**config.mk**
```make
export PLATFORM = asap7
export DESIGN_NAME = joypad_poller_flat
export DESIGN_NICKNAME = d
export VERILOG_FILES = /design/src/rtl/joypad_poller_if.sv /design/src/rtl/joypad_poller.sv /design/src/flat_wrapper.sv
export SDC_FILE = /design/constraint.sdc
export NUM_CORES = 1
export LEC_CHECK = 0
export ABC_AREA = 1
export BUFFER_PORTS_ARGS = -buffer_cell BUFx4_ASAP7_75t_R
export CAP_MARGIN = 20
export CORE_MARGIN = 3
export CORE_UTILIZATION = 61
export CORNER = TC
export CTS_CLUSTER_SIZE = 16
export DETAILED_ROUTE_END_ITERATION = 7
export HOLD_SLACK_MARGIN = 15.0
export PLACE_DENSITY_LB_ADDON = 0.1
export RECOVER_POWER = 25
export SLEW_MARGIN = 20
export SYNTH_ARGS = -nofsm -noshare
export SYNTH_HDL_FRONTEND = slang
export SYNTH_SLANG_ARGS = --single-unit
```
**constraint.sdc**
```tcl
# times in ps, capacitances in fF
create_clock -name clk -period 465 [get_ports clk]
set_input_delay 46.5 -clock clk [delete_from_list [all_inputs] [get_ports clk]]
set_output_delay 46.5 -clock clk [all_outputs]
set_load 2 [all_outputs]
```
**src/rtl/joypad_poller_if.sv**
```systemverilog
// joypad_poller_if: CPU-facing MMIO word bus for joypad_poller.
// Signals: bus_addr (word select), bus_we / bus_re (single-cycle strobes),
// bus_wdata (write data), bus_rdata (read data, combinational on bus_addr).
// Modports: master drives the bus (decoder side), slave is joypad_poller.
interface joypad_poller_if;
   logic [1:0]  bus_addr;
   logic        bus_we;
   logic        bus_re;
   logic [31:0] bus_wdata;
   logic [31:0] bus_rdata;

   modport master (output bus_addr, bus_we, bus_re, bus_wdata, input bus_rdata);
   modport slave  (input bus_addr, bus_we, bus_re, bus_wdata, output bus_rdata);
endinterface

```
**src/rtl/joypad_poller.sv**
```systemverilog
// joypad_poller: periodically starts an nes_bridge transaction, reads back the
// joypad byte, derives press/release edges and exposes them through a small
// MMIO register file (STATUS, BUTTONS, EVENT, CTRL) with a level interrupt.
// Ports:
//   clk, rst         sole clock; synchronous active-high reset
//   bus              joypad_poller_if.slave MMIO word bus
//   irq              level interrupt
//   br_start         one-cycle start pulse to nes_bridge
//   br_addr          nes_bridge rdata_addr
//   br_rdata         nes_bridge rdata (combinational on br_addr)
// Build option: define JOYPAD_EVENT_FIFO_EN to build the event FIFO; without
// it STATUS bit1 is a sticky "changed" flag cleared by reading BUTTONS.
module joypad_poller #(
   parameter int unsigned POLL_CYCLES    = 1_000_000,
   parameter int unsigned TIMEOUT_CYCLES = 4_000_000,
   parameter int unsigned FIFO_DEPTH     = 8
) (
   input  logic                  clk,
   input  logic                  rst,
   joypad_poller_if.slave        bus,
   output logic                  irq,
   output logic                  br_start,
   output logic [1:0]            br_addr,
   input  logic [7:0]            br_rdata
);

   localparam int unsigned PW = (POLL_CYCLES > 1) ? $clog2(POLL_CYCLES) : 1;
   localparam int unsigned TW = (TIMEOUT_CYCLES > 1) ? $clog2(TIMEOUT_CYCLES) : 1;

   typedef enum logic [2:0] {S_IDLE, S_KICK, S_GAP, S_WAIT, S_CHECK, S_READ} state_t;

   state_t         state_q, state_d;
   logic [PW-1:0]  poll_cnt_q, poll_cnt_d;
   logic [TW-1:0]  to_cnt_q, to_cnt_d;
   logic           br_start_q, br_start_d;
   logic [1:0]     br_addr_q, br_addr_d;
   logic           read_go, to_hit;

   logic           en_q, irq_en_q, valid_q, timeout_q;
   logic [7:0]     buttons_q;
   logic [7:0]     pressed, released;
   logic           ev_push;
   logic           st_bit1, st_bit2;
   logic [31:0]    ev_word;

   logic wr_ctrl, wr_status;
   assign wr_ctrl   = bus.bus_we && (bus.bus_addr == 2'd3);
   assign wr_status = bus.bus_we && (bus.bus_addr == 2'd0);

   // Poll sequencer: next state, counters and bridge-side controls.
   always_comb begin
      state_d    = state_q;
      poll_cnt_d = poll_cnt_q;
      to_cnt_d   = to_cnt_q;
      read_go    = 1'b0;
      to_hit     = 1'b0;
      br_start_d = 1'b0;
      br_addr_d  = 2'b00;
      unique case (state_q)
         S_IDLE: begin
            if (en_q) begin
               if (poll_cnt_q == PW'(POLL_CYCLES - 1)) begin
                  state_d    = S_KICK;
                  poll_cnt_d = '0;
               end else begin
                  poll_cnt_d = poll_cnt_q + PW'(1);
               end
            end
         end
         S_KICK: state_d = S_GAP;
         S_GAP: begin
            to_cnt_d = '0;
            state_d  = S_WAIT;
         end
         S_WAIT: begin
            if (br_rdata[0]) begin
               state_d = S_CHECK;
            end else if (to_cnt_q == TW'(TIMEOUT_CYCLES - 1)) begin
               to_hit  = 1'b1;
               state_d = S_IDLE;
            end else begin
               to_cnt_d = to_cnt_q + TW'(1);
            end
         end
         S_CHECK: begin
            if (br_rdata[0]) begin
               state_d = S_READ;
            end else begin
               to_hit  = 1'b1;
               state_d = S_IDLE;
            end
         end
         S_READ: begin
            read_go = 1'b1;
            state_d = S_IDLE;
         end
         default: state_d = S_IDLE;
      endcase
      // Bridge controls are registered from the next state so they line up
      // with the state they belong to.
      br_start_d = (state_d == S_KICK);
      if (state_d == S_CHECK) br_addr_d = 2'b01;
      if (state_d == S_READ)  br_addr_d = 2'b10;
   end

   // Sequencer state register.
   always_ff @(posedge clk) begin
      if (rst) begin
         state_q    <= S_IDLE;
         poll_cnt_q <= '0;
         to_cnt_q   <= '0;
         br_start_q <= 1'b0;
         br_addr_q  <= 2'b00;
      end else begin
         state_q    <= state_d;
         poll_cnt_q <= poll_cnt_d;
         to_cnt_q   <= to_cnt_d;
         br_start_q <= br_start_d;
         br_addr_q  <= br_addr_d;
      end
   end

   assign br_start = br_start_q;
   assign br_addr  = br_addr_q;

   // Edge detection against the last good byte; br_rdata is the new byte in S_READ.
   assign pressed  = br_rdata & ~buttons_q;
   assign released = ~br_rdata & buttons_q;
   assign ev_push  = read_go && ((pressed | released) != 8'd0);

   // Control and status registers; a same-cycle set beats a software clear.
   always_ff @(posedge clk) begin
      if (rst) begin
         en_q      <= 1'b0;
         irq_en_q  <= 1'b0;
         valid_q   <= 1'b0;
         timeout_q <= 1'b0;
         buttons_q <= 8'd0;
      end else begin
         if (wr_ctrl) begin
            en_q     <= bus.bus_wdata[0];
            irq_en_q <= bus.bus_wdata[1];
         end
         if (read_go) begin
            buttons_q <= br_rdata;
            valid_q   <= 1'b1;
         end
         if (to_hit) timeout_q <= 1'b1;
         else if (wr_status && bus.bus_wdata[3]) timeout_q <= 1'b0;
      end
   end

`ifdef JOYPAD_EVENT_FIFO_EN
   localparam int unsigned AW = (FIFO_DEPTH > 1) ? $clog2(FIFO_DEPTH) : 1;
   localparam int unsigned CW = AW + 1;

   logic [15:0]   mem_q [FIFO_DEPTH];
   logic [AW-1:0] wr_ptr_q, rd_ptr_q;
   logic [CW-1:0] count_q;
   logic          overflow_q;
   logic          rd_event, pop, full, push_ok;

   assign rd_event = bus.bus_re && (bus.bus_addr == 2'd2);
   assign pop      = rd_event && (count_q != '0);
   assign full     = (count_q == CW'(FIFO_DEPTH));
   // A pop in the same cycle frees a slot before the push lands.
   assign push_ok  = ev_push && (!full || pop);

   // FIFO pointers, occupancy and sticky overflow.
   always_ff @(posedge clk) begin
      if (rst) begin
         wr_ptr_q   <= '0;
         rd_ptr_q   <= '0;
         count_q    <= '0;
         overflow_q <= 1'b0;
      end else begin
         if (push_ok) wr_ptr_q <= wr_ptr_q + AW'(1);
         if (pop)     rd_ptr_q <= rd_ptr_q + AW'(1);
         unique case ({push_ok, pop})
            2'b10:   count_q <= count_q + CW'(1);
            2'b01:   count_q <= count_q - CW'(1);
            default: ;
         endcase
         if (ev_push && !push_ok) overflow_q <= 1'b1;
         else if (wr_status && bus.bus_wdata[2]) overflow_q <= 1'b0;
      end
   end

   // Event storage, {pressed, released} per entry.
   always_ff @(posedge clk) begin
      if (push_ok) mem_q[wr_ptr_q] <= {pressed, released};
   end

   assign st_bit1 = (count_q != '0);
   assign st_bit2 = overflow_q;
   assign ev_word = st_bit1 ? {15'd0, 1'b1, mem_q[rd_ptr_q]} : 32'd0;
`else
   localparam int unsigned UNUSED_DEPTH = FIFO_DEPTH;

   logic changed_q;
   logic rd_buttons;
   logic unused_wdata2;

   assign rd_buttons    = bus.bus_re && (bus.bus_addr == 2'd1);
   assign unused_wdata2 = bus.bus_wdata[2];

   // Sticky change flag; a new change wins over a same-cycle BUTTONS read.
   always_ff @(posedge clk) begin
      if (rst) changed_q <= 1'b0;
      else if (ev_push) changed_q <= 1'b1;
      else if (rd_buttons) changed_q <= 1'b0;
   end

   assign st_bit1 = changed_q;
   assign st_bit2 = 1'b0;
   assign ev_word = 32'd0;
`endif

   // Register read mux.
   always_comb begin
      bus.bus_rdata = 32'd0;
      unique case (bus.bus_addr)
         2'd0:    bus.bus_rdata = {28'd0, timeout_q, st_bit2, st_bit1, valid_q};
         2'd1:    bus.bus_rdata = {24'd0, buttons_q};
         2'd2:    bus.bus_rdata = ev_word;
         default: bus.bus_rdata = {30'd0, irq_en_q, en_q};
      endcase
   end

   assign irq = irq_en_q & st_bit1;

   logic unused_wdata_hi;
   assign unused_wdata_hi = ^bus.bus_wdata[31:4];

endmodule

```
**src/flat_wrapper.sv**
```systemverilog
// flat-port wrapper written by rule: the top's interface ports become plain ports
module joypad_poller_flat 
#(
   parameter int unsigned POLL_CYCLES    = 1_000_000,
   parameter int unsigned TIMEOUT_CYCLES = 4_000_000,
   parameter int unsigned FIFO_DEPTH     = 8
)
  (clk, rst, irq, br_start, br_addr, br_rdata, bus_bus_addr, bus_bus_we, bus_bus_re, bus_bus_wdata, bus_bus_rdata);
  joypad_poller_if bus_i ();
  input  logic clk;
  input  logic rst;
  output logic irq;
  output logic br_start;
  output logic [1:0] br_addr;
  input  logic [7:0] br_rdata;
  input wire logic [$bits(bus_i.bus_addr)-1:0] bus_bus_addr;
  input wire logic [$bits(bus_i.bus_we)-1:0] bus_bus_we;
  input wire logic [$bits(bus_i.bus_re)-1:0] bus_bus_re;
  input wire logic [$bits(bus_i.bus_wdata)-1:0] bus_bus_wdata;
  output wire logic [$bits(bus_i.bus_rdata)-1:0] bus_bus_rdata;
  assign bus_i.bus_addr = bus_bus_addr;
  assign bus_i.bus_we = bus_bus_we;
  assign bus_i.bus_re = bus_bus_re;
  assign bus_i.bus_wdata = bus_bus_wdata;
  assign bus_bus_rdata = bus_i.bus_rdata;
  joypad_poller #(.POLL_CYCLES(POLL_CYCLES), .TIMEOUT_CYCLES(TIMEOUT_CYCLES), .FIFO_DEPTH(FIFO_DEPTH)) u_core (.clk(clk), .rst(rst), .bus(bus_i), .irq(irq), .br_start(br_start), .br_addr(br_addr), .br_rdata(br_rdata));
endmodule
```
==> results of run 1 <==
## flip-flops by register name, indices dropped and copies added, names as in the netlist
signal	flops
u_core.valid_q	1
u_core.irq_en_q	1
u_core.br_start	1
u_core.timeout_q	1
u_core.br_addr	2
u_core.to_cnt_q	22
u_core.changed_q	1
u_core.en_q	1
u_core.buttons_q	8
u_core.poll_cnt_q	20
u_core.state_q	3
## metrics by stage
step | cells | hold slack (ps)
6_report | 580 | 26.0
5_1_grt | 580 | 21.2
4_1_cts | 577 | 15.2
3_5_place_dp | 559 | 53.5
3_3_place_gp | 559 | 52.8
2_1_floorplan | 499 | 49.1
## worst max-delay path: stages, from the launching register on
cell and delay (ps):
DFFHQNx1 90, INVx1 33, AND3x1 35, AND2x4 23, OAI21x1 20, NAND2x2 52
BUFx3 44, NAND2x1 17, NAND2x1 16, AOI21x1 13
## power breakdown
group	leakage (nW)	internal [W]	switching (W)	total [W]
Clock	3.59	0.000106	0.0000603	0.000166
Sequential	13.3	0.000155	0.000000459	0.000155
Combinational	37.1	0.00000755	0.0000114	0.0000190
## layout make-up
| cell class | instances | share of cell area |
|---|---|---|
| Multi-Input combinational cell | 306 | 0.514 |
| Sequential cell | 61 | 0.290 |
| Timing Repair Buffer | 35 | 0.0546 |
| Inverter | 70 | 0.0513 |
| Clock buffer | 15 | 0.0406 |
| Tap cell | 68 | 0.0323 |
| Tie cell | 24 | 0.0171 |
| Clock inverter | 1 | 0.00119 |
## final timing paths
check                     start             endpoint  slack, ps  cells after the start
max           u_core.state_q[0]  u_core.to_cnt_q[15]        116                      9
min                 br_rdata[0]    u_core.br_addr[1]         26                      3
max reg2reg   u_core.state_q[0]  u_core.to_cnt_q[15]        116                      9
min reg2reg  u_core.to_cnt_q[3]   u_core.to_cnt_q[3]         52                      1
## cells by family after synthesis
kind of cell	Yosys count	synth area share
DFF	61	0.320
buffers and inverters	108	0.112
other	1	0.000786
AOI/OAI and AO/OA	81	0.163
xor gates and xnor gates	10	0.0288
and+or+nand+nor	215	0.375
## cells in the final DEF (no fill, tap or decap), types with 2 or more instances in the layout
| cell type | instances |
|---|---|
| XOR2x2 | 2 |
| AND4x1 | 6 |
| BUFx2 | 16 |
| OR4x1 | 12 |
| TIELOx1 | 24 |
| NOR2x1 | 46 |
| NAND2x2 | 5 |
| AO21x1 | 11 |
| BUFx10 | 2 |
| OR2x2 | 2 |
| XNOR2x2 | 8 |
| AO221x1 | 2 |
| DFFHQNx1 | 61 |
| BUFx4 | 27 |
| BUFx24 | 3 |
| NOR3x1 | 6 |
| OA211x2 | 11 |
| INVx1 | 67 |
| INVx3 | 2 |
| OA21x2 | 15 |
| AND3x1 | 44 |
| AOI21x1 | 25 |
| AND2x2 | 15 |
| NAND2x1 | 55 |
| NAND3x1 | 9 |
| AND2x4 | 2 |
| NOR2x2 | 3 |
| OAI21x1 | 15 |
| OR3x1 | 8 |
## routing by layer
layer,track usage,up-vias,routed length (um)
M1,-,1564,-
M2,0.110,1936,408
M3,0.103,171,484
M4,0.0175,36,87
M5,0.0184,0,48
M6,0,0,0
M7,0,-,0
==> impl_metrics.py, run 1 <==
metrics = {
    "run_status": {
        "outcome": "finished, final reports clean",
    },
    "cts": {
        "cts-hold-fix-buffers": 2,
        "cts_buffer_depth": 2,
        "ctsResizeCount": 0,
        "cts_num_sinks": 61,
        "cts_buffers": 9,
        "htree_num_levels": 3,
        "post-cts-setup-buffers": 0,
        "cts_root_buffer": "BUFx2",
        "clkLatencyLatePin_ps": 64,
        "cts_tree": "built",
        "clkTransAtPathRegs_ps": 33,
    },
    "floorplan": {
        "io_pins": 82,
        "die_y_um": 15.5,
        "row_count": 34,
        "die_w_um": 15.5,
        "die_area_um2": 242,
        "initial_core_util": 0.638,
        "core_area_um2": 87.2,
    },
    "layout": {
        "drive_gt1_frac": 0.232,
        "nFillCells": 499,
        "area_delta_synth_final_pct": 10.5,
        "multi_input_area_um2": 31.6,
        "seqCellArea_um2": 17.8,
        "diodes": 0,
        "nets": 553,
        "fin_util": 0.704,
        "stdcell_area_um2": 61.4,
    },
    "flow_run": {
        "cap_violations": 0,
    },
    "sta": {
        "finalSetupViolCount": 0,
        "min_period_over_period": 0.750,
        "hold_viol_final": 0,
        "worst_pin_slew_ps": 199,
        "relSlewSlack": 0.377,
        "drv_slew": 0,
        "fin_skew_ps": 6.85,
        "grt_setup_unrepaired": "false",
        "min_period_ps": 349,
        "max_freq_ghz": 2.87,
        "worst_slack_ps": 116,
        "setup-tns-final_ps": 0,
    },
    "logic_synthesis": {
        "netlist_top_cells_area": "DFFHQNx1 (32%), NAND2x1 (8.7%), NOR2x1 (7.2%)",
        "synth_area_per_cell_um2": 0.117,
        "syn_area_um2": 55.6,
        "yosysUniqueCellTypes": 35,
        "synth.ff_latch_count": 61,
        "ys_warn_count": 1,
        "yosysTopAreaCellShare": 0.320,
        "synth_common_cells": "INVx1 (67), DFFHQNx1 (61), NAND2x1 (55), NOR2x1 (46), AND3x1 (44)",
        "synth_flop_cell": "DFFHQNx1",
        "async_reset_ff_frac": 0,
        "synth_largest_area_cell": "DFFHQNx1",
        "synthCells": 476,
        "yosysMostFrequentCell": "INVx1",
        "synth_seq_area_share": 0.320,
    },
    "global_route": {
        "grt_pass1_wl_mm": 1.66,
        "grt_pass1_vias": 3489,
        "overflow": 0,
        "grt_use_total": 0.0513,
        "grt_max_degree": 32,
    },
    "critical_path": {
        "crit_path_start_kind": "flip-flop",
        "critPathKind": "flip-flop to flip-flop",
        "worstPathMaxFanout": 15,
        "cp.arrival_ps": 409,
        "required_ps": 525,
        "cp-end-kind": "flip-flop",
    },
    "route": {
        "drtIter0Drc": 72,
        "drtPass1Iterations": 2,
        "post_drt_via_cell_ratio": 6.39,
        "wl_per_cell_um": 1.77,
        "routed_wl_mm": 1.03,
        "drc": 0,
        "vias": 3707,
        "antenna_left": 0,
    },
    "pwr": {
        "finalPower_w": 0.000340,
        "ir_worst_vdd_v": 0.00217,
        "power_leakage_nw": 54.0,
        "power_density_nw_per_um2": 5530,
    },
    "worst_hold_path": {
        "min_path_type": "input pin to flip-flop",
    },
    "place": {
        "numPortBuffers": 28,
        "placed_area_um2": 58.6,
        "dp.final_hpwl_um": 808,
        "gp_congestion": 0.547,
        "preCtsSetupSlack_ps": 124,
    },
}
(Power assumes the default switching activity.)
==> run 2: changes to the inputs <==
--- a/config.mk
+++ b/config.mk
@@ -9,7 +9,7 @@
 export BUFFER_PORTS_ARGS = -buffer_cell BUFx4_ASAP7_75t_R
 export CAP_MARGIN = 20
 export CORE_MARGIN = 3
-export CORE_UTILIZATION = 61
+export CORE_UTILIZATION = 57
 export CORNER = TC
 export CTS_CLUSTER_SIZE = 16
 export DETAILED_ROUTE_END_ITERATION = 7
==> constraint.sdc (replaced) <==
# times in ps, capacitances in fF
create_clock -name clk -period 341 [get_ports clk]
set_input_delay 34.1 -clock clk [delete_from_list [all_inputs] [get_ports clk]]
set_output_delay 34.1 -clock clk [all_outputs]
set_load 2 [all_outputs]
==> impl_metrics.py, run 2 (synthesis gave the netlist of run 1 again) <==
metrics = {
    "place": {
        "gp_congestion": 0.537,
        "numPortBuffers": 28,
        "place_inst": 572,
        "dp.final_hpwl_um": 838,
        "preCtsSetupSlack_ps": 34.0,
    },
    "critical_path": {
        "crit_chain": "NOR2x2 -> AND2x2 -> NAND3x1 -> OAI21x1 -> NAND2x2 -> BUFx3 -> NAND2x2 -> AND2x2 -> AND2x4",
        "cp-end-kind": "flip-flop",
        "critPathKind": "flip-flop to flip-flop",
        "r2r_end": "u_core.to_cnt_q[2]",
        "reg2reg_depth": 9,
        "critPathSlowestCell": "DFFHQNx1",
        "reg2reg_from": "u_core.to_cnt_q[0]",
        "crit_path_max_incr_delay_ps": 75,
        "worstPathMaxFanout": 13,
        "required_ps": 400,
        "r2r_slack_ps": 27,
        "crit_path_start_kind": "flip-flop",
        "cp.arrival_ps": 373,
    },
    "layout": {
        "drive_gt1_frac": 0.251,
        "final_cell_mix": "INVx1 (67), DFFHQNx1 (61), NAND2x1 (55)",
        "area_delta_synth_final_pct": 10.3,
        "largest_register": "u_core.to_cnt_q",
        "reg.largest.list": "u_core.to_cnt_q (22), u_core.poll_cnt_q (20), u_core.buttons_q (8)",
        "multi_input_area_um2": 31.6,
        "nFillCells": 536,
        "nets": 568,
        "stdcell_count": 595,
        "seqCellArea_um2": 17.8,
        "diodes": 0,
        "largest_reg_flops": 22,
        "final_common_cell": "INVx1",
    },
    "pwr": {
        "ir_worst_vdd_v": 0.00198,
        "power_leakage_nw": 53.8,
        "power_density_nw_per_um2": 5830,
    },
    "route": {
        "drtIter0Drc": 92,
        "wl_m3_um": 452,
        "wl_m4_um": 96,
        "vias": 3815,
        "antenna_left": 0,
        "drtPass1Iterations": 4,
        "post_drt_via_cell_ratio": 6.41,
        "wl_per_cell_um": 1.74,
        "m2_length_um": 443,
        "routed_wl_mm": 1.04,
        "drc": 0,
    },
    "floorplan": {
        "io_pins": 82,
        "initial_core_util": 0.599,
        "die_y_um": 15.9,
        "die_w_um": 15.9,
        "row_count": 35,
        "die_area_um2": 252,
        "core_area_um2": 92.9,
    },
    "sta": {
        "worst_slack_ps": 27.3,
        "finalSetupViolCount": 0,
        "worst_pin_slew_ps": 106,
        "drv_slew": 0,
        "hold_viol_final": 0,
        "worst_hold_slack_ps": 20.1,
        "min_period_ps": 314,
        "fin_skew_ps": 5.24,
        "grt_setup_unrepaired": "false",
        "relSlewSlack": 0.669,
        "setup-tns-final_ps": 0,
        "max_freq_ghz": 3.19,
        "min_period_over_period": 0.920,
    },
    "cts": {
        "clkTransAtPathRegs_ps": 31,
        "cts_tree": "built",
        "cts_buffer_depth": 2,
        "cts_buffers": 9,
        "post-cts-setup-buffers": 0,
        "htree_num_levels": 3,
        "cts_num_sinks": 61,
        "cts_root_buffer": "BUFx2",
        "clkLatencyLatePin_ps": 62,
    },
    "worst_hold_path": {
        "min_path_cells": 4,
        "hp-start": "bus_bus_re",
        "min_path_type": "input pin to flip-flop",
        "min_to": "u_core.changed_q",
    },
    "global_route": {
        "overflow": 0,
        "grt_use_total": 0.0506,
        "grt_max_degree": 32,
        "grt_pass1_wl_mm": 1.67,
        "grt_pass1_vias": 3559,
    },
    "run_status": {
        "outcome": "finished, final reports clean",
    },
    "flow_run": {
        "cap_violations": 0,
    },
}
-- run 2: cell types whose count changed in the layout (fill, tap and decap cells not counted), sizes merged --
cell	delta
BUF	+13
-- run 2: per-stage QoR --
| step | util | power, W | area (um^2) |
|---|---|---|---|
| 2_1_floorplan | - | 0.000243 | 56.6 |
| 3_3_place_gp | 0.641 | 0.000246 | 59.6 |
| 3_5_place_dp | 0.641 | 0.000246 | 59.6 |
| 4_1_cts | 0.660 | 0.000359 | 61.3 |
| 5_1_grt | 0.660 | 0.000368 | 61.3 |
| 6_report | 0.660 | 0.000357 | 61.3 |
-- run 2: worst max-delay path by stage --
stage          depth (start not counted)                from                   to
3_5_place_dp                           8  u_core.to_cnt_q[0]   u_core.to_cnt_q[9]
2_1_floorplan                         10   u_core.state_q[1]  u_core.to_cnt_q[10]
5_1_grt                                9  u_core.to_cnt_q[0]   u_core.to_cnt_q[2]
3_3_place_gp                           9   u_core.state_q[1]   u_core.to_cnt_q[2]
4_1_cts                                9  u_core.to_cnt_q[0]   u_core.to_cnt_q[2]
6_report                               9  u_core.to_cnt_q[0]   u_core.to_cnt_q[2]
-- run 2: what timing repair did --
item / 4_1_cts / 5_1_grt
gates resized for setup: 0 / 0
endpoints found under the hold margin: 12 / 1
hold buffers: 8 / 1
-- run 2: layout make-up --
type / count / share of cell area
multi-input cells: 306 / 0.514
flip-flops and latches: 61 / 0.290
repair buffers: 50 / 0.0751
inverters: 70 / 0.0513
well taps: 70 / 0.0333
clock buffers: 13 / 0.0176
tie cells: 24 / 0.0171
clock inverters: 1 / 0.00119
-- run 2: routing by layer --
layer  GRT usage  share of wire  vias to the layer above
M3        0.0920           0.44                      176
M5        0.0187          0.045                        0
M1             -              -                     1592
M7             0              0                        -
M6             0              0                        0
M4        0.0195          0.092                       41
M2         0.117           0.43                     2006
-- run 2: where the power goes --
group	total, W	switching (W)	internal [W]	leakage, nW
Combinational	0.0000274	0.0000159	0.0000114	39.3
Clock	0.000119	0.0000722	0.0000463	1.17
Sequential	0.000211	0.000000584	0.000211	13.3
-- run 2: worst max-delay path, delay by kind of cell (launching register included) --
kind            cells  cell delay (ps)
buf+inv             1               37
compound gates      1               20
simple gates        7              176
flops               1               75
==> run 3: changes to the inputs <==
--- a/config.mk
+++ b/config.mk
@@ -5,11 +5,10 @@
 export SDC_FILE = /design/constraint.sdc
 export NUM_CORES = 1
 export LEC_CHECK = 0
-export ABC_AREA = 1
-export BUFFER_PORTS_ARGS = -buffer_cell BUFx4_ASAP7_75t_R
+export BUFFER_PORTS_ARGS = -buffer_cell BUFx2_ASAP7_75t_R
 export CAP_MARGIN = 20
 export CORE_MARGIN = 3
-export CORE_UTILIZATION = 57
+export CORE_UTILIZATION = 55
 export CORNER = TC
 export CTS_CLUSTER_SIZE = 16
 export DETAILED_ROUTE_END_ITERATION = 7
==> impl_metrics.py, run 3 <==
metrics = {
    "pwr": {
        "power_density_nw_per_um2": 7010,
        "power_leakage_nw": 48.1,
        "finalPower_w": 0.000377,
        "ir_worst_vdd_v": 0.00192,
    },
    "sta": {
        "fin_skew_ps": 5.96,
        "hold_viol_final": 0,
        "worst_slack_ps": 24.4,
        "min_period_ps": 317,
        "finalSetupViolCount": 0,
        "worst_pin_slew_ps": 158,
        "max_freq_ghz": 3.16,
        "setup-tns-final_ps": 0,
        "drv_slew": 0,
        "relSlewSlack": 0.505,
        "grt_setup_unrepaired": "false",
        "min_period_over_period": 0.928,
    },
    "logic_synthesis": {
        "synth.ff_latch_count": 61,
        "synth_common_cells": "DFFHQNx1 (61), BUFx2 (38), NAND2x1 (31), INVx1 (28), OA211x2 (22)",
        "async_reset_ff_frac": 0,
        "yosysTopAreaCellShare": 0.368,
        "synthCells": 372,
        "yosysMostFrequentCell": "DFFHQNx1",
        "ys_warn_count": 1,
        "synth_largest_area_cell": "DFFHQNx1",
        "syn_area_um2": 48.3,
        "synth_area_per_cell_um2": 0.130,
        "synth_flop_cell": "DFFHQNx1",
        "netlist_top_cells_area": "DFFHQNx1 (37%), BUFx2 (5.7%), NAND2x1 (5.6%)",
        "yosysUniqueCellTypes": 35,
        "synth_seq_area_share": 0.368,
    },
    "global_route": {
        "overflow": 0,
        "grt_max_degree": 30,
        "grt_use_total": 0.0485,
        "grt_pass1_wl_mm": 1.49,
        "grt_pass1_vias": 3126,
    },
    "floorplan": {
        "initial_core_util": 0.580,
        "die_y_um": 15.4,
        "row_count": 33,
        "die_area_um2": 236,
        "core_area_um2": 83.2,
        "io_pins": 82,
        "die_w_um": 15.4,
    },
    "critical_path": {
        "cp.arrival_ps": 365,
        "crit_path_max_incr_delay_ps": 73,
        "crit_path_start_kind": "flip-flop",
        "critPathBufInv": 1,
        "crit_top_cell": "OR4x1",
        "required_ps": 390,
        "critPathSlowestCell": "DFFHQNx1",
        "cp-end-kind": "flip-flop",
        "critPathTopFamily": "simple AND/OR/NAND/NOR gates",
        "critPathKind": "flip-flop to flip-flop",
        "worstPathMaxFanout": 13,
        "crit_chain": "OR4x1 -> OR5x1 -> NOR3x1 -> BUFx3 -> OR4x1 -> OA211x2",
    },
    "route": {
        "routed_wl_um": 946,
        "wl_m3_um": 440,
        "vias": 3371,
        "wl_m4_um": 103,
        "wl_per_cell_um": 1.91,
        "drtIter0Drc": 49,
        "highest_layer": "M5",
        "drtPass1Iterations": 2,
        "m2_length_um": 353,
        "antenna_left": 0,
        "drc": 0,
        "post_drt_via_cell_ratio": 6.81,
    },
    "flow_run": {
        "cap_violations": 0,
    },
    "cts": {
        "clkTransAtPathRegs_ps": 32,
        "post-cts-setup-buffers": 0,
        "cts_buffers": 9,
        "cts_root_buffer": "BUFx2",
        "cts_num_sinks": 61,
        "htree_num_levels": 3,
        "cts_tree": "built",
        "cts_buffer_depth": 2,
        "clkLatencyLatePin_ps": 62,
    },
    "worst_hold_path": {
        "min_path_type": "input pin to flip-flop",
    },
    "place": {
        "numPortBuffers": 28,
        "dp.final_hpwl_um": 715,
        "preCtsSetupSlack_ps": 29.9,
        "placed_area_um2": 51.0,
        "place_inst": 460,
        "gp_congestion": 0.540,
    },
    "layout": {
        "nFillCells": 443,
        "area_delta_synth_final_pct": 11.5,
        "largest_reg_flops": 22,
        "largest_register": "u_core.to_cnt_q",
        "reg.largest.list": "u_core.to_cnt_q (22), u_core.poll_cnt_q (20), u_core.buttons_q (8)",
        "drive_gt1_frac": 0.340,
        "final_cell_mix": "DFFHQNx1 (61), BUFx2 (56), NAND2x1 (31)",
        "stdcell_count": 495,
        "diodes": 0,
        "nets": 470,
        "stdcell_area_um2": 53.8,
        "final_common_cell": "DFFHQNx1",
    },
    "run_status": {
        "outcome": "finished, final reports clean",
    },
}
-- run 3: cell count changes after synthesis, moves of 7 or more --
| cell | delta |
|---|---|
| OA211x2 | +11 |
| NAND3x1 | -8 |
| AND3x1 | -23 |
| OA21x2 | -8 |
| OR3x1 | +13 |
| XOR2x2 | +12 |
| OR5x1 | +14 |
| XNOR2x2 | -7 |
| AOI21x1 | -19 |
| INVx1 | -39 |
| NAND2x1 | -24 |
| NOR2x1 | -32 |
-- run 3: layout make-up --
cell class / count / area (um^2) / share of cell area
sequential: 61 / 17.8 / 0.330
tap: 66 / 1.92 / 0.0357
clock buffer: 14 / 1.33 / 0.0246
clock inverter: 2 / 0.146 / 0.00271
inverter: 28 / 1.22 / 0.0227
multi-input combinational: 239 / 25.7 / 0.478
tie: 24 / 1.05 / 0.0195
timing repair buffer: 61 / 4.65 / 0.0864
-- run 3: where the power goes --
group          internal (W)  switching (W)
logic             0.0000114      0.0000148
clock network     0.0000620      0.0000774
registers          0.000211    0.000000911
total              0.000284      0.0000931
-- run 3: what timing repair did --
item,4_1_cts,5_1_grt
hold endpoints to repair,17,4
hold buffers,15,4
resized for setup,0,0
-- run 3: tightest hold or removal path: cells and delay by family --
kind | cells | cell delay, ps
buffers and inverters | 2 | 33
AO/OA/AOI/OAI | 1 | 30
-- run 3: cell families (layout without fill, tap and decap cells) --
group	after synthesis	after routing	synth area share
AOI/OAI and AO/OA	72	72	0.178
xor gates and xnor gates	15	15	0.0498
buffers and inverters	71	105	0.0978
DFF	61	61	0.368
other	1	24	0.000906
and+or+nand+nor	152	152	0.305
-- run 3: worst paths after layout --
check | slack, ps | depth (start not counted) | startpoint | to
hold / removal | 20 | 3 | br_rdata[7] | u_core.buttons_q[7]
setup reg to reg | 24 | 6 | u_core.to_cnt_q[2] | u_core.to_cnt_q[18]
hold reg to reg | 53 | 1 | u_core.valid_q | u_core.valid_q
setup / recovery | 24 | 6 | u_core.to_cnt_q[2] | u_core.to_cnt_q[18]
-- run 3: through the flow --
step                 util  hold slack (ps)
detailed placement  0.613             54.4
floorplan               -             50.2
global route        0.647             15.5
global placement    0.613             53.9
finish              0.647             19.9
CTS                 0.643             15.8
-- run 3: per-layer routing --
metal,track usage,vias to the layer above
M3,0.0937,166
M5,0.0182,0
M2,0.0961,1790
M6,0,0
M1,-,1375
M4,0.0287,40
M7,0,-
